### src/rtl/cnt_dbg_pkg.sv
`default_nettype none
// ============================================================================
//  Module      : cnt_dbg_pkg
//  Description : Shared types and constants for the counter debug capture
//                slice: FSM state encoding, default widths and LED bit
//                positions.
//  Revision    : 1.0  initial release
// ============================================================================
package cnt_dbg_pkg;

    // Default data/address/post-count widths.
    localparam int unsigned C_DW     = 32;
    localparam int unsigned C_AW     = 4;
    localparam int unsigned C_POST_W = 4;

    // Acquisition state machine encoding.
    typedef enum logic [1:0] {
        IDLE  = 2'd0,
        ARMED = 2'd1,
        POST  = 2'd2,
        DONE  = 2'd3
    } state_t;

    // Bit positions inside led_status.
    localparam int unsigned C_LED_HEARTBEAT = 0;
    localparam int unsigned C_LED_BUSY      = 1;
    localparam int unsigned C_LED_TRIG      = 2;
    localparam int unsigned C_LED_DONE      = 3;

endpackage
`default_nettype wire

### src/rtl/cnt_trigger_capture_cap_ram.sv
`default_nettype none
// ============================================================================
//  Module      : cap_ram
//  Description : 2**AW x DW simple dual-port capture RAM. One write port,
//                one registered read port (1-cycle latency). Contents and the
//                read register are cleared by the asynchronous reset.
//  Revision    : 1.0  initial release
//
//  Ports
//    clk1   in   1    clock
//    rstn   in   1    asynchronous active-low reset
//    we     in   1    write enable
//    waddr  in   AW   write address
//    wdata  in   DW   write data
//    re     in   1    read enable (updates rdata on the next edge)
//    raddr  in   AW   read address
//    rdata  out  DW   registered read data
// ============================================================================
module cap_ram #(
    parameter int unsigned DW = 32,
    parameter int unsigned AW = 4
) (
    input  logic          clk1,
    input  logic          rstn,
    input  logic          we,
    input  logic [AW-1:0] waddr,
    input  logic [DW-1:0] wdata,
    input  logic          re,
    input  logic [AW-1:0] raddr,
    output logic [DW-1:0] rdata
);

    localparam int unsigned DEPTH = 2 ** AW;

    logic [DW-1:0] mem_q [DEPTH];
    logic [DW-1:0] rdata_q;

    always_ff @(posedge clk1 or negedge rstn) begin
        if (!rstn) begin
            for (int i = 0; i < DEPTH; i++) begin
                mem_q[i] <= '0;
            end
        end else if (we) begin
            mem_q[waddr] <= wdata;
        end
    end

    always_ff @(posedge clk1 or negedge rstn) begin
        if (!rstn) begin
            rdata_q <= '0;
        end else if (re) begin
            rdata_q <= mem_q[raddr];
        end
    end

    assign rdata = rdata_q;

endmodule
`default_nettype wire

### src/rtl/cnt_trigger_capture.sv
`default_nettype none
// ============================================================================
//  Module      : cnt_trigger_capture
//  Description : Debug capture stage for the free-running oscillator counter.
//                Samples cnt_in every cycle into a circular buffer, fires a
//                masked-compare trigger, records post_cnt further samples,
//                freezes and plays the window back oldest sample first.
//  Revision    : 1.0  initial release
//
//  Ports
//    clk1        in   1       platform clock
//    rstn        in   1       asynchronous active-low reset
//    cnt_in      in   DW      counter value to observe
//    arm         in   1       start acquisition (1-cycle pulse)
//    trig_value  in   DW      compare value
//    trig_mask   in   DW      1 = bit participates in compare
//    post_cnt    in   POST_W  samples written after the trigger sample
//    rd_en       in   1       read strobe, honoured only in DONE
//    rd_data     out  DW      sample read out
//    rd_valid    out  1       rd_data valid, 1 cycle after accepted rd_en
//    rd_last     out  1       newest sample of the window
//    busy        out  1       ARMED or POST
//    triggered   out  1       sticky trigger flag, cleared by arm/reset
//    done        out  1       buffer frozen
//    led_status  out  4       {done, triggered, busy, heartbeat}
// ============================================================================
module cnt_trigger_capture
    import cnt_dbg_pkg::*;
#(
    parameter int unsigned DW     = C_DW,
    parameter int unsigned AW     = C_AW,
    parameter int unsigned POST_W = C_POST_W
) (
    input  logic              clk1,
    input  logic              rstn,
    input  logic [DW-1:0]     cnt_in,
    input  logic              arm,
    input  logic [DW-1:0]     trig_value,
    input  logic [DW-1:0]     trig_mask,
    input  logic [POST_W-1:0] post_cnt,
    input  logic              rd_en,
    output logic [DW-1:0]     rd_data,
    output logic              rd_valid,
    output logic              rd_last,
    output logic              busy,
    output logic              triggered,
    output logic              done,
    output logic [3:0]        led_status
);

    localparam logic [AW-1:0]     C_PTR_ONE  = AW'(1);
    localparam logic [POST_W-1:0] C_PCNT_ONE = POST_W'(1);

    // ------------------------------------------------------------------
    // State
    // ------------------------------------------------------------------
    state_t            state_q,     state_d;
    logic [DW-1:0]     smp_q,       smp_d;
    logic [AW-1:0]     wr_ptr_q,    wr_ptr_d;
    logic [AW-1:0]     rd_ptr_q,    rd_ptr_d;
    logic [POST_W-1:0] pcnt_q,      pcnt_d;
    logic              triggered_q, triggered_d;
    logic              rd_valid_q,  rd_valid_d;
    logic              rd_last_q,   rd_last_d;

    logic              w_hit;
    logic              w_wr_en;
    logic              w_rd_go;
    logic [DW-1:0]     w_ram_rdata;

    // Compare is made on the registered sample, i.e. the value being written.
    assign w_hit = (((smp_q ^ trig_value) & trig_mask) == '0);

    // ------------------------------------------------------------------
    // Next-state logic
    // ------------------------------------------------------------------
    always_comb begin
        smp_d       = cnt_in;
        state_d     = state_q;
        wr_ptr_d    = wr_ptr_q;
        rd_ptr_d    = rd_ptr_q;
        pcnt_d      = pcnt_q;
        triggered_d = triggered_q;
        rd_valid_d  = 1'b0;
        rd_last_d   = 1'b0;
        w_wr_en     = 1'b0;
        w_rd_go     = 1'b0;

        case (state_q)
            IDLE: begin
                if (arm) begin
                    state_d = ARMED;
                end
            end

            ARMED: begin
                w_wr_en  = 1'b1;
                wr_ptr_d = wr_ptr_q + C_PTR_ONE;
                if (w_hit) begin
                    triggered_d = 1'b1;
                    pcnt_d      = post_cnt;
                    if (post_cnt == '0) begin
                        state_d  = DONE;
                        // Oldest entry is the slot after the final write.
                        rd_ptr_d = wr_ptr_q + C_PTR_ONE;
                    end else begin
                        state_d  = POST;
                    end
                end
            end

            POST: begin
                w_wr_en  = 1'b1;
                wr_ptr_d = wr_ptr_q + C_PTR_ONE;
                pcnt_d   = pcnt_q - C_PCNT_ONE;
                if (pcnt_q == C_PCNT_ONE) begin
                    state_d  = DONE;
                    rd_ptr_d = wr_ptr_q + C_PTR_ONE;
                end
            end

            DONE: begin
                // A rearm takes priority over a coincident read strobe.
                if (arm) begin
                    state_d     = ARMED;
                    triggered_d = 1'b0;
                end else if (rd_en) begin
                    w_rd_go    = 1'b1;
                    rd_valid_d = 1'b1;
                    // Newest entry sits just before the frozen write pointer.
                    rd_last_d  = ((rd_ptr_q + C_PTR_ONE) == wr_ptr_q);
                    rd_ptr_d   = rd_ptr_q + C_PTR_ONE;
                end
            end

            default: begin
                state_d = IDLE;
            end
        endcase
    end

    // ------------------------------------------------------------------
    // Registers
    // ------------------------------------------------------------------
    always_ff @(posedge clk1 or negedge rstn) begin
        if (!rstn) begin
            state_q     <= IDLE;
            smp_q       <= '0;
            wr_ptr_q    <= '0;
            rd_ptr_q    <= '0;
            pcnt_q      <= '0;
            triggered_q <= 1'b0;
            rd_valid_q  <= 1'b0;
            rd_last_q   <= 1'b0;
        end else begin
            state_q     <= state_d;
            smp_q       <= smp_d;
            wr_ptr_q    <= wr_ptr_d;
            rd_ptr_q    <= rd_ptr_d;
            pcnt_q      <= pcnt_d;
            triggered_q <= triggered_d;
            rd_valid_q  <= rd_valid_d;
            rd_last_q   <= rd_last_d;
        end
    end

    // ------------------------------------------------------------------
    // Capture buffer
    // ------------------------------------------------------------------
    cap_ram #(
        .DW (DW),
        .AW (AW)
    ) u_cap_ram (
        .clk1  (clk1),
        .rstn  (rstn),
        .we    (w_wr_en),
        .waddr (wr_ptr_q),
        .wdata (smp_q),
        .re    (w_rd_go),
        .raddr (rd_ptr_q),
        .rdata (w_ram_rdata)
    );

    // ------------------------------------------------------------------
    // Outputs
    // ------------------------------------------------------------------
    assign rd_data   = w_ram_rdata;
    assign rd_valid  = rd_valid_q;
    assign rd_last   = rd_last_q;
    assign busy      = (state_q == ARMED) || (state_q == POST);
    assign done      = (state_q == DONE);
    assign triggered = triggered_q;

    assign led_status[C_LED_DONE]      = done;
    assign led_status[C_LED_TRIG]      = triggered;
    assign led_status[C_LED_BUSY]      = busy;
    assign led_status[C_LED_HEARTBEAT] = cnt_in[DW-1];

endmodule
`default_nettype wire

### config.mk
export PLATFORM = asap7
export DESIGN_NAME = cnt_trigger_capture
export DESIGN_NICKNAME = d
export VERILOG_FILES = /design/src/rtl/cnt_dbg_pkg.sv /design/src/rtl/cnt_trigger_capture_cap_ram.sv /design/src/rtl/cnt_trigger_capture.sv
export SDC_FILE = /design/constraint.sdc
export NUM_CORES = 1
export LEC_CHECK = 0
export BUFFER_PORTS_ARGS = -buffer_cell BUFx2_ASAP7_75t_R
export CELL_PAD_IN_SITES_DETAIL_PLACEMENT = 2
export CELL_PAD_IN_SITES_GLOBAL_PLACEMENT = 2
export CORE_MARGIN = 2
export CORE_UTILIZATION = 27
export CORNER = BC
export CTS_CLUSTER_SIZE = 10
export DETAILED_ROUTE_END_ITERATION = 12
export PLACE_DENSITY = 0.68
export SLEW_MARGIN = 20
export SYNTH_ARGS = -nofsm -noshare
export SYNTH_HDL_FRONTEND = slang
export SYNTH_SLANG_ARGS = --single-unit
### constraint.sdc
# times in ps, capacitances in fF
create_clock -name clk1 -period 210 [get_ports clk1]
set_input_delay 31.5 -clock clk1 [delete_from_list [all_inputs] [get_ports clk1]]
set_output_delay 31.5 -clock clk1 [all_outputs]
set_load 10 [all_outputs]
### asap7_excerpts/config.mk
# From asap7/config.mk (excerpt)
# A value set with ?= is a default, which the design's own settings replace.
export DONT_USE_CELLS          = *x1p*_ASAP7* *xp*_ASAP7*
export DONT_USE_CELLS          += SDF* ICG*
export MIN_ROUTING_LAYER       ?= M2
export MIN_CLK_ROUTING_LAYER   ?= M4
export MAX_ROUTING_LAYER       ?= M7
### asap7_excerpts/tech.lef
# From asap7/lef/asap7_tech_1x_201209.lef (excerpt)
LAYER M1
  TYPE ROUTING ;
  DIRECTION VERTICAL ;
  PITCH 0.036 ;
  WIDTH 0.018 ;
END M1
LAYER M2
  TYPE ROUTING ;
  DIRECTION HORIZONTAL ;
  WIDTH 0.018 ;
  PITCH 0.045 0.036 ;
END M2
LAYER M3
  TYPE ROUTING ;
  DIRECTION VERTICAL ;
  PITCH 0.036 ;
  WIDTH 0.018 ;
END M3
LAYER M4
  TYPE ROUTING ;
  DIRECTION HORIZONTAL ;
  PITCH 0.048 ;
  WIDTH 0.024 ;
END M4
LAYER M5
  TYPE ROUTING ;
  DIRECTION VERTICAL ;
  PITCH 0.048 ;
  WIDTH 0.024 ;
END M5
LAYER M6
  TYPE ROUTING ;
  DIRECTION HORIZONTAL ;
  PITCH 0.064 ;
  WIDTH 0.032 ;
END M6
LAYER M7
  TYPE ROUTING ;
  DIRECTION VERTICAL ;
  PITCH 0.064 ;
  WIDTH 0.032 ;
  TYPE ROUTING ;
  DIRECTION VERTICAL ;
END M7
# From asap7/lef/asap7sc7p5t_28_R_1x_220121a.lef (excerpt)
SITE asap7sc7p5t
  CLASS CORE ;
  SIZE 0.054 BY 0.270 ;
END asap7sc7p5t
### asap7_excerpts/setRC.tcl
# From asap7/setRC.tcl (excerpt)
# kohm/um and fF/um, for estimates until the routed wires are extracted.
set_layer_rc -layer M2 -resistance 4.62311E-02 -capacitance 1.84542E-01
set_layer_rc -layer M3 -resistance 3.63251E-02 -capacitance 1.53955E-01
set_layer_rc -layer M4 -resistance 2.03083E-02 -capacitance 1.89434E-01
set_layer_rc -layer M5 -resistance 1.93005E-02 -capacitance 1.71593E-01
set_layer_rc -layer M6 -resistance 1.18619E-02 -capacitance 1.76146E-01
set_layer_rc -layer M7 -resistance 1.25311E-02 -capacitance 1.47030E-01
set_wire_rc -signal -resistance 3.23151E-02 -capacitance 1.73323E-01
set_wire_rc -clock -resistance 5.13971E-02 -capacitance 1.44549E-01
### asap7_excerpts/cells.lib
/* Excerpt of the cell library that the flow read, with its values unchanged. Cells: for some kinds
   of gate, the type with the most total area after synthesis of run 1. Some cells of the worst
   setup path after synthesis of run 1 are included. Some of that path's arcs have their delay
   table, with only the index points near the path's slews and loads. Where several tables fit an
   arc's edges, the slowest sets its delay; tables that set no delay on this path are left out.
   Units and nominal conditions, the same in each file, are given once. Everything else is left out.
   */
/* asap7/lib/NLDM/asap7sc7p5t_AO_RVT_FF_nldm_211120.lib.gz */
library (asap7sc7p5t_AO_RVT_FF_nldm_211120) {
  delay_model : table_lookup;
  capacitive_load_unit (1,ff);
  leakage_power_unit : "1pW";
  time_unit : "1ps";
  voltage_unit : "1V";
  nom_temperature : 0;
  nom_voltage : 0.77;
  operating_conditions (PVT_0P77V_0C) {
    process : 1;
    temperature : 0;
    voltage : 0.77;
  }
  cell (AOI21x1_ASAP7_75t_R) {
    area : 0.11664;
    leakage_power () {
      value : 80.7926;
    }
    pin (Y) {
      direction : output;
      function : "(!A1 * !B) + (!A2 * !B)";
      max_capacitance : 23.04;
    }
    pin (A1) {
      direction : input;
      capacitance : 1.23979;
      rise_capacitance : 1.22328;
      fall_capacitance : 1.23979;
    }
    pin (A2) {
      direction : input;
      capacitance : 1.08977;
      rise_capacitance : 1.08884;
      fall_capacitance : 1.08977;
    }
    pin (B) {
      direction : input;
      capacitance : 1.24162;
      rise_capacitance : 1.24162;
      fall_capacitance : 1.23913;
    }
  }
}
/* asap7/lib/NLDM/asap7sc7p5t_INVBUF_RVT_FF_nldm_220122.lib.gz */
library (asap7sc7p5t_INVBUF_RVT_FF_nldm_211120) {
  lu_table_template (delay_template_7x7_x1) {
    variable_1 : input_net_transition;
    variable_2 : total_output_net_capacitance;
  }
  cell (BUFx6f_ASAP7_75t_R) {
    area : 0.1458;
    pin (Y) {
      direction : output;
      function : "A";
      max_capacitance : 184.32;
      timing () {
        related_pin : "A";
        timing_sense : positive_unate;
        timing_type : combinational;
        cell_fall (delay_template_7x7_x1) {
          index_1 ("5, 10, 20");
          index_2 ("5.76, 11.52");
          values ( \
            "13.293, 16.0337", \
            "14.9841, 17.745", \
            "18.0847, 20.795" \
          );
        }
      }
    }
    pin (A) {
      direction : input;
      capacitance : 1.33316;
      rise_capacitance : 1.33316;
      fall_capacitance : 1.32962;
    }
  }
  cell (INVx1_ASAP7_75t_R) {
    area : 0.04374;
    pin (Y) {
      direction : output;
      function : "!A";
      max_capacitance : 46.08;
      timing () {
        related_pin : "A";
        timing_sense : negative_unate;
        timing_type : combinational;
        cell_fall (delay_template_7x7_x1) {
          index_1 ("20, 40, 80");
          index_2 ("1.44, 2.88");
          values ( \
            "10.1602, 14.3589", \
            "13.0167, 18.6943", \
            "16.525, 24.021" \
          );
        }
      }
    }
    pin (A) {
      direction : input;
      capacitance : 0.683716;
      rise_capacitance : 0.683678;
      fall_capacitance : 0.683716;
    }
  }
}
/* asap7/lib/NLDM/asap7sc7p5t_OA_RVT_FF_nldm_211120.lib.gz */
library (asap7sc7p5t_OA_RVT_FF_nldm_211120) {
  lu_table_template (delay_template_7x7_x1) {
    variable_1 : input_net_transition;
    variable_2 : total_output_net_capacitance;
  }
  cell (OA21x2_ASAP7_75t_R) {
    area : 0.10206;
    leakage_power () {
      value : 118.393;
    }
    pin (Y) {
      direction : output;
      function : "(A1 * B) + (A2 * B)";
      max_capacitance : 92.16;
      timing () {
        related_pin : "B";
        timing_sense : positive_unate;
        timing_type : combinational;
        when : "(A1 * !A2)";
        cell_rise (delay_template_7x7_x1) {
          index_1 ("10, 20");
          index_2 ("1.44, 2.88");
          values ( \
            "17.1387, 19.688", \
            "18.9316, 21.4773" \
          );
        }
      }
    }
    pin (A1) {
      direction : input;
      capacitance : 0.618357;
      rise_capacitance : 0.61012;
      fall_capacitance : 0.618357;
    }
    pin (A2) {
      direction : input;
      capacitance : 0.64849;
      rise_capacitance : 0.64849;
      fall_capacitance : 0.648421;
    }
    pin (B) {
      direction : input;
      capacitance : 0.636321;
      rise_capacitance : 0.636321;
      fall_capacitance : 0.629252;
    }
  }
}
/* asap7/lib/NLDM/asap7sc7p5t_SIMPLE_RVT_FF_nldm_211120.lib.gz */
library (asap7sc7p5t_SIMPLE_RVT_FF_nldm_250407) {
  lu_table_template (delay_template_7x7) {
    variable_1 : input_net_transition;
    variable_2 : total_output_net_capacitance;
  }
  cell (AND3x1_ASAP7_75t_R) {
    area : 0.08748;
    pin (Y) {
      direction : output;
      function : "(A * B * C)";
      max_capacitance : 46.08;
      timing () {
        related_pin : "C";
        timing_sense : positive_unate;
        timing_type : combinational;
        cell_fall (delay_template_7x7) {
          index_1 ("10, 20, 40");
          index_2 ("0.72, 1.44");
          values ( \
            "13.1027, 15.0537", \
            "15.9746, 17.9579", \
            "20.0091, 22.0642" \
          );
        }
      }
    }
    pin (A) {
      direction : input;
      capacitance : 0.653322;
      rise_capacitance : 0.652422;
      fall_capacitance : 0.653322;
    }
    pin (B) {
      direction : input;
      capacitance : 0.612447;
      rise_capacitance : 0.612447;
      fall_capacitance : 0.601276;
    }
    pin (C) {
      direction : input;
      capacitance : 0.645417;
      rise_capacitance : 0.645417;
      fall_capacitance : 0.633478;
    }
  }
  cell (NAND2x1_ASAP7_75t_R) {
    area : 0.08748;
    cell_leakage_power : 73.0228;
    leakage_power () {
      value : 73.0228;
    }
    pin (Y) {
      direction : output;
      function : "(!A) + (!B)";
      max_capacitance : 46.08;
      timing () {
        related_pin : "A";
        timing_sense : negative_unate;
        timing_type : combinational;
        cell_rise (delay_template_7x7) {
          index_1 ("10, 20, 40");
          index_2 ("2.88, 5.76");
          values ( \
            "15.3268, 23.0008", \
            "18.764, 26.4519", \
            "24.8797, 33.49" \
          );
        }
      }
      timing () {
        related_pin : "B";
        timing_sense : negative_unate;
        timing_type : combinational;
        cell_rise (delay_template_7x7) {
          index_1 ("10, 20");
          index_2 ("0.72, 1.44, 2.88");
          values ( \
            "7.80387, 9.91639, 13.8902", \
            "10.0462, 12.84, 17.2648" \
          );
        }
      }
    }
    pin (A) {
      direction : input;
      capacitance : 1.07898;
      rise_capacitance : 1.07898;
      fall_capacitance : 1.04531;
    }
    pin (B) {
      direction : input;
      capacitance : 1.08055;
      rise_capacitance : 1.07894;
      fall_capacitance : 1.08055;
    }
  }
}
/* asap7/lib/NLDM/asap7sc7p5t_SEQ_RVT_FF_nldm_220123.lib */
library (asap7sc7p5t_SEQ_RVT_FF_nldm_220123) {
  lu_table_template (delay_template_7x7) {
    variable_1 : input_net_transition;
    variable_2 : total_output_net_capacitance;
  }
  cell (DFFASRHQNx1_ASAP7_75t_R) {
    area : 0.37908;
    leakage_power () {
      value : 190.671;
    }
    pin (QN) {
      direction : output;
      function : "IQN";
      max_capacitance : 46.08;
      timing () {
        related_pin : "CLK";
        timing_sense : non_unate;
        timing_type : rising_edge;
        cell_rise (delay_template_7x7) {
          index_1 ("5, 10");
          index_2 ("2.88, 5.76");
          values ( \
            "46.3054, 55.9834", \
            "47.8334, 57.5094" \
          );
        }
      }
    }
    pin (CLK) {
      direction : input;
      capacitance : 0.503152;
      rise_capacitance : 0.503152;
      fall_capacitance : 0.502958;
    }
    pin (D) {
      direction : input;
      capacitance : 0.623429;
      rise_capacitance : 0.623429;
      fall_capacitance : 0.620511;
    }
    pin (RESETN) {
      direction : input;
      capacitance : 0.802909;
      rise_capacitance : 0.802909;
      fall_capacitance : 0.800303;
    }
    pin (SETN) {
      direction : input;
      capacitance : 1.16446;
      rise_capacitance : 1.16211;
      fall_capacitance : 1.16446;
    }
    ff (IQN,IQNN) {
      clear : "!SETN";
      clocked_on : "CLK";
      next_state : "!D";
      preset : "!RESETN";
    }
  }
}
# ---- After elaboration in Yosys (flattened, before gate mapping)
# Index checks and enable logic that the tools add are counted.
# Widths: inputs -> output; s select.
dict set report totals {
  register_bits 593
  inputBits 104
  wordCells 90
}
dict set report classes {
  add_sub_neg 3
  n_lt_le_gt_ge 3
  n_eq_ne 12
  muxes 29
  bitwise_logic 4
  n_reduce_logical 14
}
# op n
set ops {}
lappend ops {{$bwmux 512} 1}
lappend ops {{$bmux 32 s4} 1}
lappend ops {{$demux 32 s4} 1}
lappend ops {{$mux 32} 3}
lappend ops {{$and 32x32->32} 1}
lappend ops {{$logic_not 32->1} 1}
lappend ops {{$xor 32x32->32} 1}
lappend ops {{$mux 4} 6}
lappend ops {{$ne 2x2->1 const B} 6}
lappend ops {{$pmux 4 s3} 1}
lappend ops {{$ge 5x5->1 const B} 2}
lappend ops {{$mux 1} 10}
lappend ops {{$not 4->5} 2}
lappend ops {{$add 4x1->4 const B} 2}
lappend ops {{$pmux 4 s2} 1}
lappend ops {{$mux 2} 3}
lappend ops {{$pmux 2 s3} 1}
lappend ops {{$reduce_and 3->1} 2}
lappend ops {{$reduce_and 6->1} 1}
lappend ops {{$lt 5x1->1 const B} 1}
lappend ops {{$eq 2x2->1 const B} 2}
lappend ops {{$eq 4x1->1 const B} 1}
lappend ops {{$eq 4x4->1} 1}
lappend ops {{$logic_not 4->1} 1}
lappend ops {{11 further kinds} 13}

# ---- Longest topological paths before layout
# Gate-level depths: netlist of run 1.
dict set report logic_depth {
  ltp_word 6
  mapped_depth 12
}

# ---- Hierarchy
# Synthesis of run 1 repeated with hierarchy kept, for this count alone.
dict set report hier_totals {
  hier_cells 2910
  hier_area_um2 430.023
}
# module instances cells_per_inst area_each_um2
set modules_own_cells {}
lappend modules_own_cells {cap_ram 1 2671 391.954}
lappend modules_own_cells {cnt_trigger_capture 1 239 38.068}

# ---- Least setup slack after synthesis of run 1
# Ideal clock, no wire load.
dict set report synth_timing {
  path_kind {reg-to-reg}
  start {register state_q[1]}
  end {register u_cap_ram.mem_q[341] (netlist bit)}
  setup_time_ps 14.6
  t_arrival_ps 225.0
  t_required_ps 195.4
  path_slack_ps -29.6
  path_stages_with_launch 12
  period_less_slack_ps 239.6
  path_cell_list {DFFASRHQNx1 -> INVx1 -> NAND2x1 -> AND2x4 -> INVx5 -> AND3x1 -> BUFx6f -> AND2x2 -> BUFx6f -> BUFx6f -> NAND2x1 -> OA21x2}
}
dict set report synth_via {
  elab_chain_cells 3
}
# element line
set synth_lines {}
lappend synth_lines {{start: declaration} cnt_trigger_capture.sv:57} ;# state_t state_q, state_d;
lappend synth_lines {{start signal: assignment} cnt_trigger_capture.sv:156} ;# state_q <= state_d;
lappend synth_lines {{$eq 2x1->1 or $eq 2x2->1 (tied branches)} cnt_trigger_capture.sv:89} ;# case (state_q)
lappend synth_lines {{$reduce_or 2->1 (no source line) *} --}
lappend synth_lines {{$mux 1 *} cnt_trigger_capture.sv:89}
lappend synth_lines {{end signal: indexed assignment} cnt_trigger_capture_cap_ram.sv:44} ;# mem_q[waddr] <= wdata;
lappend synth_lines {{end: declaration} cnt_trigger_capture_cap_ram.sv:35} ;# logic [DW-1:0] mem_q [DEPTH];
# Mark *: on every way between the ends. The rest lies on a longest branch, timed or not.
# A chain may end at the register's enable or synchronous reset.

# ---- Worst setup path in the final report of run 1
dict set report layout_timing {
  start {register state_q[0]}
  end {register u_cap_ram.mem_q[313] (netlist bit)}
}
# Same word-level chain as after synthesis.

# ---- The excerpt's cells in the synthesized netlist of run 1
# lib_cell n area_um2
set synth_cells_by_type {}
lappend synth_cells_by_type {DFFASRHQNx1 593 224.794}
lappend synth_cells_by_type {NAND2x1 416 36.392}
lappend synth_cells_by_type {AOI21x1 306 35.692}
lappend synth_cells_by_type {OA21x2 279 28.475}
lappend synth_cells_by_type {AND3x1 291 25.457}
lappend synth_cells_by_type {INVx1 250 10.935}
lappend synth_cells_by_type {BUFx6f 19 2.770}
lappend synth_cells_by_type {{other types (25)} 997 94.464}
lappend synth_cells_by_type {{all cells} 3151 458.978}

# ---- Worst setup path after synthesis of run 1, arc by arc
# Ideal clock, no wire load.
dict set report synth_launch {
  path_kind {reg-to-reg}
  launch_clock_arrival_ps 0.0
}
# lib_cell arc edge_in_out input_slew_ps fanout output_load_fF cell_delay_ps t_out_ps
set synth_path_arcs {}
lappend synth_path_arcs {DFFASRHQNx1 {CLK to QN} {rise to rise} 0.0 5 3.60 47.2 47.2}
lappend synth_path_arcs {INVx1 {A to Y} {rise to fall} 31.6 3 2.25 14.7 61.9}
lappend synth_path_arcs {NAND2x1 {A to Y} {fall to rise} 18.1 6 4.12 21.4 83.3}
lappend synth_path_arcs {AND2x4 {A to Y} {rise to rise} 30.8 6 7.78 22.2 105.5}
lappend synth_path_arcs {INVx5 {A to Y} {rise to fall} 15.9 8 15.25 13.4 119.0}
lappend synth_path_arcs {AND3x1 {C to Y} {fall to fall} 18.8 1 1.33 17.3 136.3}
lappend synth_path_arcs {BUFx6f {A to Y} {fall to fall} 9.5 9 6.20 15.0 151.3}
lappend synth_path_arcs {AND2x2 {B to Y} {fall to fall} 8.7 1 1.33 15.0 166.3}
lappend synth_path_arcs {BUFx6f {A to Y} {fall to fall} 7.2 10 10.39 16.2 182.5}
lappend synth_path_arcs {BUFx6f {A to Y} {fall to fall} 12.2 10 10.81 18.1 200.6}
lappend synth_path_arcs {NAND2x1 {B to Y} {fall to rise} 12.6 1 0.64 8.1 208.7}
lappend synth_path_arcs {OA21x2 {B to Y} {rise to rise} 13.2 1 0.62 16.3 225.0}
dict set report synth_capture {
  t_arrival_ps 225.0
  t_required_ps 195.4
  path_slack_ps -29.6
}

==> results.md, run 1 <==
* Hold wc startpoint: post_cnt[2]
* Path depth of the worst reg2reg path at 11
* Longest Clk Path Bufs at 3
* Setup-violating endpoint count in the final report at 560
* Cell types with the highest counts after synthesis: 593 x DFFASRHQNx1_ASAP7_75t_R, 416 x NAND2x1_ASAP7_75t_R, 306 x AOI21x1_ASAP7_75t_R
* Hold/Removal Path Class: primary input to register
* Startpoint Class: register
* Mean instance size in the synthesized netlist at 0.146 um^2
* Synthesis-stage register bit count at roughly 590
* Final hold violation count at 0
* Effective utilization at floorplan at a little over a quarter
* M4 usage at 2.41%
* Maximum fanout along the worst path at 19
* Library cells used by synthesis at 32
* Layer with the highest usage: M3
* Final Cycle Share at 124%
* Violations in the final reports: setup timing
* Primary flip-flop cell chosen by synthesis mapping: DFFASRHQNx1_ASAP7_75t_R
* Internal Pwr Total at roughly 0.017 W
* Largest area contributor in the netlist: DFFASRHQNx1_ASAP7_75t_R
* Die outline area at 2050 um^2
* Antenna diode count at 0
* Post-Syn Area at 459 um^2
* Area share of the largest cell type after synthesis at between 40% and 50%
* Final estimated routing congestion in global placement at ~0.56
* Wire length of the first global-routing pass at roughly 22 mm
* Sequential share of power at between 30% and 40%
* Switch Pwr at ~0.0094 W
* MaxCap Viol Count at 0
* Min-Delay Path Depth at 6
* Largest cells by area after synthesis: DFFASRHQNx1_ASAP7_75t_R 49%, NAND2x1_ASAP7_75t_R 7.9%, AOI21x1_ASAP7_75t_R 7.8%
* Maximum number of pins on one net before global-route repair at 46
* Global-route total usage across every layer at about 8.8%
* Most frequent cell after synthesis: DFFASRHQNx1_ASAP7_75t_R
* Clock insertion delay at the later pin of the skew report at around 80 ps
* Sort of element at the end of the critical path: register
* Endpoint of the worst register-to-register path: u_cap_ram.mem_q[313]$_DFFE_PN0P_
* Cts bufs inserted at between 60 and 70
* Count of buffers inserted at the top-level ports at roughly 140
* Remaining global-route overflow at 0
* Total power density per cell area at 44300 nW/um^2
* Fraction of final layout cells with drive strength greater than 1 at about two fifths
* Worst hold endpoint: pcnt_q[2]$_DFFE_PN0P_
* Worst reg2reg path startpoint: state_q[0]$_DFFE_PN0P_
* Utilization after layout at a little over a third
* Clock tree from TritonCTS: built
* HPWL after DPL at between 9 and 10 mm
* Violation count after the first detailed-route iteration at between 700 and 800
* Worst voltage drop across the vdd grid at around 12 mV
* Arrival time worst endpoint at roughly 320 ps
* Critical path data required time at ~270 ps
* Routing usage on M3 at between 10% and 20%
* Fraction of synthesis flops using an asynchronous set or reset pin at 100%
* Wire length reported by the detailed router at about 16 mm
* Portion of total power attributed to the clock network at approximately 18%
* H-Tree Depth at 3
* Max Slew Vio Count at 0
* Remaining antenna violation count at 0
* Layout-stage area growth over the synthesis result at 28.9%
* Outcome: finished, violations left
* Horizontal extent of the die at 45.2 um
* Routing usage on M2 at 19.4%
* Routed via count at between 30000 and 40000
* Crit path kind: register to register
* Final routed DRC violation total at 0
* Post-synthesis instance total at ~3200
* Fmax at between 3000 and 4000 MHz
* Reg2reg setup slack at -50 ps
* Number of synthesis warnings at 1
* Clock Skew at between 10 and 15 ps
* Part of the total power dissipated in combinational logic at between 40% and 50%
* Clock Sink Count at between 500 and 600
* Clock-pin slew on the worst setup and hold paths at a little over 9 ps
* Worst setup margin at -49.9 ps
* Clock root buffer: BUFx8_ASAP7_75t_R
* Switching power share of the total at between 30% and 40%
* Least-Margin Pin Slew at roughly 110 ps
* First-pass detailed-route iteration total at 4
* Core region area at 1690 um^2
* Portion of the post-synthesis area used by sequential elements at 49.0%
* Average via count per standard cell at between 7 and 8
* Worst max-slew margin expressed relative to the limit at between 60% and 70%
* Via count of the first global-routing pass at 32786
* Chip Height at 45.2 um
* Minimum period implied by the final worst setup slack at approximately 260 ps
* IO Count at approximately 150
* Layout net count at 4394
* Leak pwr at about 360 nW
* Number of rows in the core area at approximately 150
* Post-detailed-route wirelength per cell at between 3 and 4 um
* Unrepaired setup endpoints after global routing: yes
* Final Hold Slack at ~9.3 ps
## repair_timing
action                     CTS  global route
hold buffers               186             0
pin swaps                   73            53
setup buffers               64            40
gates cloned                42            18
gates resized for setup    293           155
setup endpoints to repair  552           560
hold endpoints to repair   149             0
## worst max path at each step
| stage | start | to | slack [ps] | cells past startpoint |
|---|---|---|---|---|
| final | state_q[0]$_DFFE_PN0P_ | u_cap_ram.mem_q[313]$_DFFE_PN0P_ | -50 | 11 |
| after global routing | state_q[0]$_DFFE_PN0P_ | u_cap_ram.mem_q[313]$_DFFE_PN0P_ | -56 | 11 |
| after CTS | state_q[0]$_DFFE_PN0P_ | busy | -46 | 6 |
| after detailed placement | smp_q[5]$_DFF_PN0_ | pcnt_q[3]$_DFFE_PN0P_ | -40 | 7 |
| after global placement | smp_q[7]$_DFF_PN0_ | pcnt_q[3]$_DFFE_PN0P_ | -40 | 7 |
| after floorplan | state_q[1]$_DFFE_PN0P_ | u_cap_ram.mem_q[341]$_DFFE_PN0P_ | -25 | 11 |
## stage by stage
stage	total power, W	setup TNS, ps	instances	setup slack (ps)	instance area (um^2)
final	0.0262	-17962	4674	-49.9	592
after floorplan	0.0177	-4414	3743	-24.7	488
after detailed placement	0.0199	-7030	4262	-39.8	517
after global placement	0.0198	-6403	4262	-40.1	517
after CTS	0.0257	-13159	4626	-45.6	579
after global routing	0.0269	-20976	4674	-55.6	592
## flip-flops by register name (all words and copies together) (netlist names)
name,count
u_cap_ram.mem_q,512
smp_q,32
u_cap_ram.rdata,32
pcnt_q,4
rd_ptr_q,4
wr_ptr_q,4
state_q,2
rd_last,1
rd_valid,1
triggered,1
## routing by layer
layer / part of all wire (%) / vias up / routed length [um]
M7: 0 / - / 0
M6: 0 / 0 / 0
M5: 1.7 / 2 / 268
M4: 8.9 / 205 / 1420
M3: 52 / 1903 / 8350
M2: 37 / 22042 / 5880
M1: - / 12126 / -
## critical path, cell delays in order (launching register included)
cell and delay (ps):
DFFASRHQNx1_ASAP7_75t_R 52, INVx1_ASAP7_75t_R 15, NAND2x1_ASAP7_75t_R 14, AND2x4_ASAP7_75t_R 19
INVx6_ASAP7_75t_R 6, BUFx3_ASAP7_75t_R 16, AND3x4_ASAP7_75t_R 23, BUFx6f_ASAP7_75t_R 16
BUFx6f_ASAP7_75t_R 15, BUFx12f_ASAP7_75t_R 14, AND3x1_ASAP7_75t_R 23, AOI21x1_ASAP7_75t_R 9
## power by group through the flow
stage	Sequential (W)	Clock, W	Combinational (W)
finish	0.00871	0.00474	0.0127
global route	0.00881	0.00493	0.0132
CTS	0.00870	0.00478	0.0122
detailed placement	0.00876	0	0.0112
global placement	0.00873	0	0.0110
floorplan	0.00856	0	0.00917
## cells by family after synthesis
logic type,after synthesis,synth area share (%)
AO/OA/AOI/OAI,915,21.9
XOR/XNOR,41,1.50
buffers and inverters,568,7.85
flip-flops,593,49.0
other,1,0.00953
AND/OR/NAND/NOR,1033,19.7
## placed cells by master (no fill, tap or decap), drive strengths merged, types with 3 or more instances in the layout
| cell type | n |
|---|---|
| AND2 | 166 |
| AND3 | 291 |
| AND4 | 4 |
| AO21 | 83 |
| AO22 | 14 |
| AOI21 | 306 |
| BUF | 860 |
| CKINVDC | 3 |
| DFFASRHQN | 593 |
| INV | 252 |
| NAND2 | 418 |
| NOR2 | 7 |
| OA21 | 279 |
| OA211 | 195 |
| OAI21 | 33 |
| OR3 | 142 |
| OR4 | 5 |
| TIEHI | 593 |
| XNOR2 | 39 |
## area by class of cell
class / instances / area (um^2)
clock inverter: 4 / 1.41
sequential: 593 / 225
tie: 593 / 25.9
tap: 381 / 11.1
inverter: 251 / 11.2
clock buffer: 70 / 21.1
fill: 9105 / 1100
timing repair buffer: 790 / 89.0
multi-input combinational: 1992 / 207
No activity file was read; power rests on OpenSTA's default activity.
==> run 2: changes to the inputs <==
--- a/config.mk
+++ b/config.mk
@@ -13,8 +13,11 @@
 export CORNER = BC
 export CTS_CLUSTER_SIZE = 10
 export DETAILED_ROUTE_END_ITERATION = 12
+export MAX_ROUTING_LAYER = M5
 export PLACE_DENSITY = 0.68
 export SLEW_MARGIN = 20
 export SYNTH_ARGS = -nofsm -noshare
 export SYNTH_HDL_FRONTEND = slang
+export SYNTH_HIERARCHICAL = 1
+export SYNTH_MINIMUM_KEEP_SIZE = 0
 export SYNTH_SLANG_ARGS = --single-unit
==> results.md, run 2 <==
* Outcome: finished, violations left
* Violations in the final reports: setup timing
* Number of rows in the core area at roughly 150
* Global-route total usage across every layer at between 10% and 20%
* Clock insertion delay at the later pin of the skew report at 78 ps
* Count of buffers inserted at the top-level ports at between 100 and 150
* Final hold violation count at 0
* Clock-pin slew on the worst setup and hold paths at between 8 and 9 ps
* Largest family of logic cells by synthesized area: simple AND/OR/NAND/NOR gates
* Setup-violating endpoint count in the final report at 559
* Maximum fanout along the worst path at 16
* Via count of the first global-routing pass at 30045
* Unrepaired setup endpoints after global routing: yes
* Part of the total power dissipated in combinational logic at 46.0%
* Least-Margin Pin Slew at 141 ps
* Layout net count at between 4000 and 5000
* Crit path kind: register to register
* Design Power at around 0.024 W
* Remaining antenna violation count at 0
* Clock root buffer: BUFx8_ASAP7_75t_R
* Fmax at just under 4000 MHz
* Clock Sink Count at between 500 and 600
* Startpoint Class: register
* Area share of fa/ha/maj cells after synthesis at 0%
* Worst reg2reg path startpoint: state_q[1]$_DFFE_PN0P_
* Biggest register: u_cap_ram/mem_q
* Clock Skew at about 7.0 ps
* Synthesis-stage register bit count at 593
* Wire length of the first global-routing pass at around 20 mm
* Cts bufs inserted at 69
* Average via count per standard cell at approximately 7.5
* Post-route M2 wirelength at 5.79 mm
* Worst setup margin at -45.9 ps
* Simple-Gate Fraction of Synth Area at around a fifth
* Chip Height at roughly 44 um
* Area share of the largest cell type after synthesis at a little over half
* Final estimated routing congestion in global placement at about 0.6
* Post-synthesis compound-gate area fraction at between 10% and 20%
* Worst voltage drop across the vdd grid at approximately 11 mV
* Minimum period implied by the final worst setup slack at roughly 260 ps
* Library cells used by synthesis at 34
* Core region area at roughly 1600 um^2
* HPWL after DPL at 8.54 mm
* Most frequent cell after synthesis: DFFASRHQNx1_ASAP7_75t_R
* Portion of total power attributed to the clock network at 20.1%
* Fraction of final layout cells with drive strength greater than 1 at 32.9%
* Endpoint of the worst register-to-register path: u_cap_ram/rdata[17]$_DFFE_PN0P_
* Largest area contributor in the netlist: DFFASRHQNx1_ASAP7_75t_R
* Internal Pwr Total at 0.0151 W
* Pre-CTS setup slack at -26.6 ps
* Worst max-slew margin expressed relative to the limit at a little under three fifths
* MaxCap Viol Count at 0
* Die outline area at 1930 um^2
* Post-detailed-route wirelength per cell at approximately 3.3 um
* Sequential share of power at roughly a third
* Wire length on M3 at around 7.5 mm
* Antenna diode count at 0
* Reg2reg setup slack at -46 ps
* Arrival time worst endpoint at between 300 and 400 ps
* Violation count after the first detailed-route iteration at ~670
* Final Cycle Share at 122%
* Sort of element at the end of the critical path: register
* Commonest cells after routing, fill and taps aside: 593 x DFFASRHQNx1_ASAP7_75t_R, 593 x TIEHIx1_ASAP7_75t_R, 522 x AO21x1_ASAP7_75t_R
* Remaining global-route overflow at 0
* Portion of the post-synthesis area used by sequential elements at between 50% and 60%
* Wire length reported by the detailed router at 14.8 mm
* Flip-flop count of the largest register, all copies and words added at a little over 500
* Switch Pwr at ~0.009 W
* Total power density per cell area at 41900 nW/um^2
* Routed via count at 33261
* Mean instance size in the synthesized netlist at roughly 0.15 um^2
* Path depth of the worst reg2reg path at 9
* Post-synthesis instance total at between 2000 and 3000
* Critical path data required time at approximately 280 ps
* Switching power share of the total at approximately 37%
* Final routed DRC violation total at 0
* Worst hold endpoint: triggered$_DFFE_PN0P_
* Hold/Removal Path Class: primary input to register
* Number of synthesis warnings at 33
* Cell types with the highest counts after synthesis: 593 x DFFASRHQNx1_ASAP7_75t_R, 522 x AO21x1_ASAP7_75t_R, 517 x NOR2x1_ASAP7_75t_R
* IO Count at between 100 and 150
* Post-Syn Area at around 430 um^2
* Fraction of synthesis flops using an asynchronous set or reset pin at 100%
* Effective utilization at floorplan at between 20 and 30%
* TNS Setup at -14780 ps
* H-Tree Depth at 3
* Longest Clk Path Bufs at 3
* Primary flip-flop cell chosen by synthesis mapping: DFFASRHQNx1_ASAP7_75t_R
* Layout-stage area growth over the synthesis result at 33.1%
* Total length of routed M4 wires at approximately 1.3 mm
* First-pass detailed-route iteration total at 4
* Clock tree from TritonCTS: built
* Horizontal extent of the die at 43.9 um
* XOR/XNOR share of the synthesized area at 1.70%
* Min-Delay Path Depth at 6
* Max Slew Vio Count at 0
* Maximum number of pins on one net before global-route repair at 69
* Leak pwr at approximately 320 nW
* Hold wc startpoint: arm
* Largest cells by area after synthesis: DFFASRHQNx1_ASAP7_75t_R 52%, AO21x1_ASAP7_75t_R 11%, NOR2x1_ASAP7_75t_R 11%
==> run 2: cell types whose count changed in the layout (fill, tap and decap cells not counted), sizes merged, moves of 34 or more <==
cell   delta
OA211    -34
OR3     -138
AND3    -269
BUF      -41
AO21    +439
AND2    -141
AO33     +63
OR4      +63
NOR2    +510
OA21    -279
AOI21   -300
==> run 2: cell type report <==
| cell class | instances | area, um^2 |
|---|---|---|
| Fill cell | 8671 | 1010 |
| Clock inverter | 5 | 0.919 |
| Timing Repair Buffer | 747 | 85.8 |
| Inverter | 219 | 9.87 |
| Tie cell | 593 | 25.9 |
| Tap cell | 368 | 10.7 |
| Sequential cell | 593 | 225 |
| Clock buffer | 72 | 21.8 |
| Multi-Input combinational cell | 1862 | 192 |
==> run 2: what timing repair did <==
item                                    CTS  global route
hold buffers                            202             0
setup buffers                            36            37
pin swaps                                27            20
gates cloned                             47            26
hold endpoints to repair                327             0
endpoints found under the setup margin  557           561
gates resized for setup                 315           220
==> run 2: worst max path at each step <==
stage | to | slack [ps] | startpoint
2_1_floorplan | u_cap_ram/mem_q[195]$_DFFE_PN0P_ | -14 | state_q[0]$_DFFE_PN0P_
3_3_place_gp | pcnt_q[0]$_DFFE_PN0P_ | -25 | smp_q[25]$_DFF_PN0_
3_5_place_dp | pcnt_q[1]$_DFFE_PN0P_ | -27 | smp_q[25]$_DFF_PN0_
4_1_cts | led_status[1] | -42 | state_q[0]$_DFFE_PN0P_
5_1_grt | u_cap_ram/rdata[17]$_DFFE_PN0P_ | -48 | state_q[1]$_DFFE_PN0P_
6_report | u_cap_ram/rdata[17]$_DFFE_PN0P_ | -46 | state_q[1]$_DFFE_PN0P_
==> run 2: logic make-up (layout without fill, tap and decap cells) <==
logic type,Yosys count,after routing
AO/OA/AOI/OAI,776,776
XOR/XNOR,44,44
buffers and inverters,461,1043
flip-flops,593,593
other,2,593
AND/OR/NAND/NOR,1034,1042
==> run 2: critical path, stage by stage, from the launching register on <==
cell,delay (ps)
DFFASRHQNx1_ASAP7_75t_R,50
BUFx3_ASAP7_75t_R,20
OR2x6_ASAP7_75t_R,20
INVx5_ASAP7_75t_R,6
BUFx6f_ASAP7_75t_R,11
AND3x4_ASAP7_75t_R,24
NAND2x2_ASAP7_75t_R,12
BUFx12f_ASAP7_75t_R,17
OR4x1_ASAP7_75t_R,37
OA211x2_ASAP7_75t_R,27
==> run 2: power by group through the flow <==
stage	clock network [W]	registers [W]	logic, W
after detailed placement	0	0.00793	0.00903
after global placement	0	0.00792	0.00893
after global routing	0.00499	0.00823	0.0114
final	0.00481	0.00814	0.0110
after floorplan	0	0.00778	0.00747
after CTS	0.00485	0.00801	0.0102
==> run 2: per-layer routing <==
metal	track usage, %	part of all wire [%]	vias up
M1	-	-	11347
M2	19.6	39	20053
M3	17.9	50	1676
M4	2.42	8.8	185
M5	1.32	1.7	0
M6	-	0	0
M7	-	0	-
==> run 2: metrics by stage <==
step                      cells  utilization (%)  hold WS, ps  cell area (um^2)
after floorplan            3501                -         14.6               461
final                      4459             36.2         13.1               572
after detailed placement   4041             31.0         32.7               491
after global routing       4459             36.2         3.44               572
after CTS                  4403             35.0       0.0918               554
after global placement     4041             31.0         32.6               491
==> run 3: changes to the inputs <==
--- a/config.mk
+++ b/config.mk
@@ -11,13 +11,11 @@
 export CORE_MARGIN = 2
 export CORE_UTILIZATION = 27
 export CORNER = BC
-export CTS_CLUSTER_SIZE = 10
+export CTS_CLUSTER_SIZE = 14
 export DETAILED_ROUTE_END_ITERATION = 12
 export MAX_ROUTING_LAYER = M5
 export PLACE_DENSITY = 0.68
 export SLEW_MARGIN = 20
 export SYNTH_ARGS = -nofsm -noshare
 export SYNTH_HDL_FRONTEND = slang
-export SYNTH_HIERARCHICAL = 1
-export SYNTH_MINIMUM_KEEP_SIZE = 0
 export SYNTH_SLANG_ARGS = --single-unit
==> results.md, run 3 (synthesized netlist as in run 1, its figures left out) <==
* Remaining global-route overflow at 0
* Global-route total usage across every layer at between 10% and 20%
* Portion of total power attributed to the clock network at ~15%
* Pre-CTS setup slack at -37.7 ps
* Sequential share of power at roughly a third
* Post-detailed-route wirelength per cell at 3.36 um
* Layout-stage area growth over the synthesis result at 27.3%
* Violations in the final reports: setup timing
* Part of the total power dissipated in combinational logic at between 50% and 60%
* Cell count after placement at roughly 4200
* Clock Sink Count at between 500 and 600
* Flip-flop count of the largest register, all copies and words added at ~500
* Library cell contributing the largest single delay on the critical path: DFFASRHQNx1_ASAP7_75t_R
* Die outline area at ~2000 um^2
* Switch Pwr at 0.00916 W
* Clock root buffer: BUFx8_ASAP7_75t_R
* Chip Height at roughly 45 um
* Cts bufs inserted at 48
* Leak pwr at between 300 and 400 nW
* Sort of element at the end of the critical path: register
* Via count of the first global-routing pass at roughly 32000
* Ordered list of cells on the worst path: INVx1 > NAND2x1 > AND2x4 > INVx6 > BUFx6f > BUFx3 > AND3x4 > NAND2x2 > BUFx10 > OA21x2
* Internal Pwr Total at 0.0159 W
* Register area at 225 um^2
* Final routed DRC violation total at 0
* Unrepaired setup endpoints after global routing: yes
* IO Count at between 100 and 150
* Total power density per cell area at approximately 43000 nW/um^2
* Clock-pin slew on the worst setup and hold paths at roughly 11 ps
* Utilization after layout at between 30% and 40%
* Final estimated routing congestion in global placement at between 0.5 and 0.6
* Maximum number of pins on one net before global-route repair at 96
* Clock insertion delay at the later pin of the skew report at 83 ps
* Largest delay share family, worst path: simple AND/OR/NAND/NOR gates
* Outcome: finished, violations left
* Core region area at approximately 1700 um^2
* Remaining antenna violation count at 0
* Worst voltage drop across the vdd grid at 13.6 mV
* Routed via count at between 30000 and 40000
* HPWL after DPL at between 9 and 10 mm
* Number of rows in the core area at 152
* Antenna diode count at 0
* Buffers plus inverters on the worst setup path at 5
* Clock tree from TritonCTS: built
* Horizontal extent of the die at about 45 um
* Biggest register: u_cap_ram.mem_q
* Layout net count at 4386
* Hold/Removal Path Class: primary input to asynchronous set/reset pin
* Final Cycle Share at 125%
* Wire length reported by the detailed router at roughly 16 mm
* MaxCap Viol Count at 0
* Count of buffers inserted at the top-level ports at 144
* Crit path kind: register to register
* Final hold violation count at 0
* Minimum period implied by the final worst setup slack at around 260 ps
* Final Hold Slack at 5.16 ps
* Maximum fanout along the worst path at 17
* Commonest cells after routing, fill and taps aside: 593 x DFFASRHQNx1_ASAP7_75t_R, 593 x TIEHIx1_ASAP7_75t_R, 371 x NAND2x1_ASAP7_75t_R
* H-Tree Depth at 2
* Footprint of the multi-input gates at ~200 um^2
* Violation count after the first detailed-route iteration at about 720
* Arrival time worst endpoint at 323 ps
* Delay contributed by the slowest stage of the critical path at slightly above 50 ps
* Average via count per standard cell at between 7 and 8
* First-pass detailed-route iteration total at 5
* Switching power share of the total at about 37%
* Post-layout instance count excluding filler cells at 4665
* Longest Clk Path Bufs at 3
* Fmax at between 3000 and 4000 MHz
* Fraction of final layout cells with drive strength greater than 1 at 37.3%
* Reg2reg setup slack at -52 ps
* Clock Skew at around 13 ps
* Effective utilization at floorplan at a little over a quarter
* Worst setup margin at -51.7 ps
* Critical path data required time at between 200 and 300 ps
* Least-Margin Pin Slew at roughly 230 ps
* TNS Setup at -17611 ps
* Wire length of the first global-routing pass at between 20 and 25 mm
* Layout filler cell count at 9140
* Setup-violating endpoint count in the final report at 560
* Worst max-slew margin expressed relative to the limit at around 27%
* Max Slew Vio Count at 0
* Startpoint Class: register
## run 3: cell count changes in the layout (fill, tap and decap cells not counted), moves of 63 or more
cell / delta
AOI21x1_ASAP7_75t_R: +300
AND2x2_ASAP7_75t_R: +104
AND3x1_ASAP7_75t_R: +270
AO33x2_ASAP7_75t_R: -63
OA21x2_ASAP7_75t_R: +279
NOR2x1_ASAP7_75t_R: -308
OR4x1_ASAP7_75t_R: -64
OR3x1_ASAP7_75t_R: +133
AO21x1_ASAP7_75t_R: -443
NOR2x2_ASAP7_75t_R: -202
## run 3: area by class of cell
| class | count | area share, % |
|---|---|---|
| clock inverters | 3 | 0.180 |
| multi-input cells | 1995 | 35.2 |
| clock buffers | 49 | 2.56 |
| repair buffers | 800 | 15.3 |
| well taps | 381 | 1.90 |
| flip-flops and latches | 593 | 38.5 |
| inverters | 251 | 1.93 |
| tie cells | 593 | 4.44 |
## run 3: power by group through the flow
stage / logic (W) / registers [W] / clock network, W
after floorplan: 0.00917 / 0.00856 / 0
after global placement: 0.0110 / 0.00873 / 0
after detailed placement: 0.0111 / 0.00876 / 0
after CTS: 0.0122 / 0.00869 / 0.00379
after global routing: 0.0131 / 0.00880 / 0.00392
final: 0.0126 / 0.00869 / 0.00375
## run 3: stage by stage
step / total power [W] / area [um^2]
after floorplan: 0.0177 / 488
after global placement: 0.0197 / 515
after detailed placement: 0.0199 / 515
after CTS: 0.0247 / 575
after global routing: 0.0258 / 584
final: 0.0251 / 584
## run 3: worst paths after layout
| check | from | endpoint | depth (start not counted) |
|---|---|---|---|
| max | state_q[0]$_DFFE_PN0P_ | u_cap_ram.mem_q[449]$_DFFE_PN0P_ | 10 |
| min | rstn | u_cap_ram.mem_q[363]$_DFFE_PN0P_ | 4 |
| max reg2reg | state_q[0]$_DFFE_PN0P_ | u_cap_ram.mem_q[449]$_DFFE_PN0P_ | 10 |
| min reg2reg | u_cap_ram.mem_q[384]$_DFFE_PN0P_ | u_cap_ram.mem_q[384]$_DFFE_PN0P_ | 1 |
| max in group asynchronous | rstn | u_cap_ram.mem_q[262]$_DFFE_PN0P_ | 5 |
| min in group clk1 | post_cnt[3] | pcnt_q[3]$_DFFE_PN0P_ | 5 |
## run 3: what timing repair did
action	CTS	global route
hold endpoints to repair	478	0
gates cloned	56	10
hold buffers	206	0
endpoints found under the setup margin	556	560
setup buffers	72	27
resized for setup	312	129
pin swaps	81	58
## run 3: routing by layer
metal	share of wire (%)	track usage, %	wire [um]
M7	0	-	0
M6	0	-	0
M5	1.5	0.884	236
M4	7.8	1.95	1220
M3	53	19.8	8330
M2	37	19.7	5870
## run 3: worst register-to-register path, stage delays in order, from the launching register on
cell and delay (ps):
DFFASRHQNx1_ASAP7_75t_R 52, INVx1_ASAP7_75t_R 16, NAND2x1_ASAP7_75t_R 15, AND2x4_ASAP7_75t_R 19, INVx6_ASAP7_75t_R 7, BUFx6f_ASAP7_75t_R 13, BUFx3_ASAP7_75t_R 13, AND3x4_ASAP7_75t_R 28
NAND2x2_ASAP7_75t_R 19, BUFx10_ASAP7_75t_R 20, OA21x2_ASAP7_75t_R 46
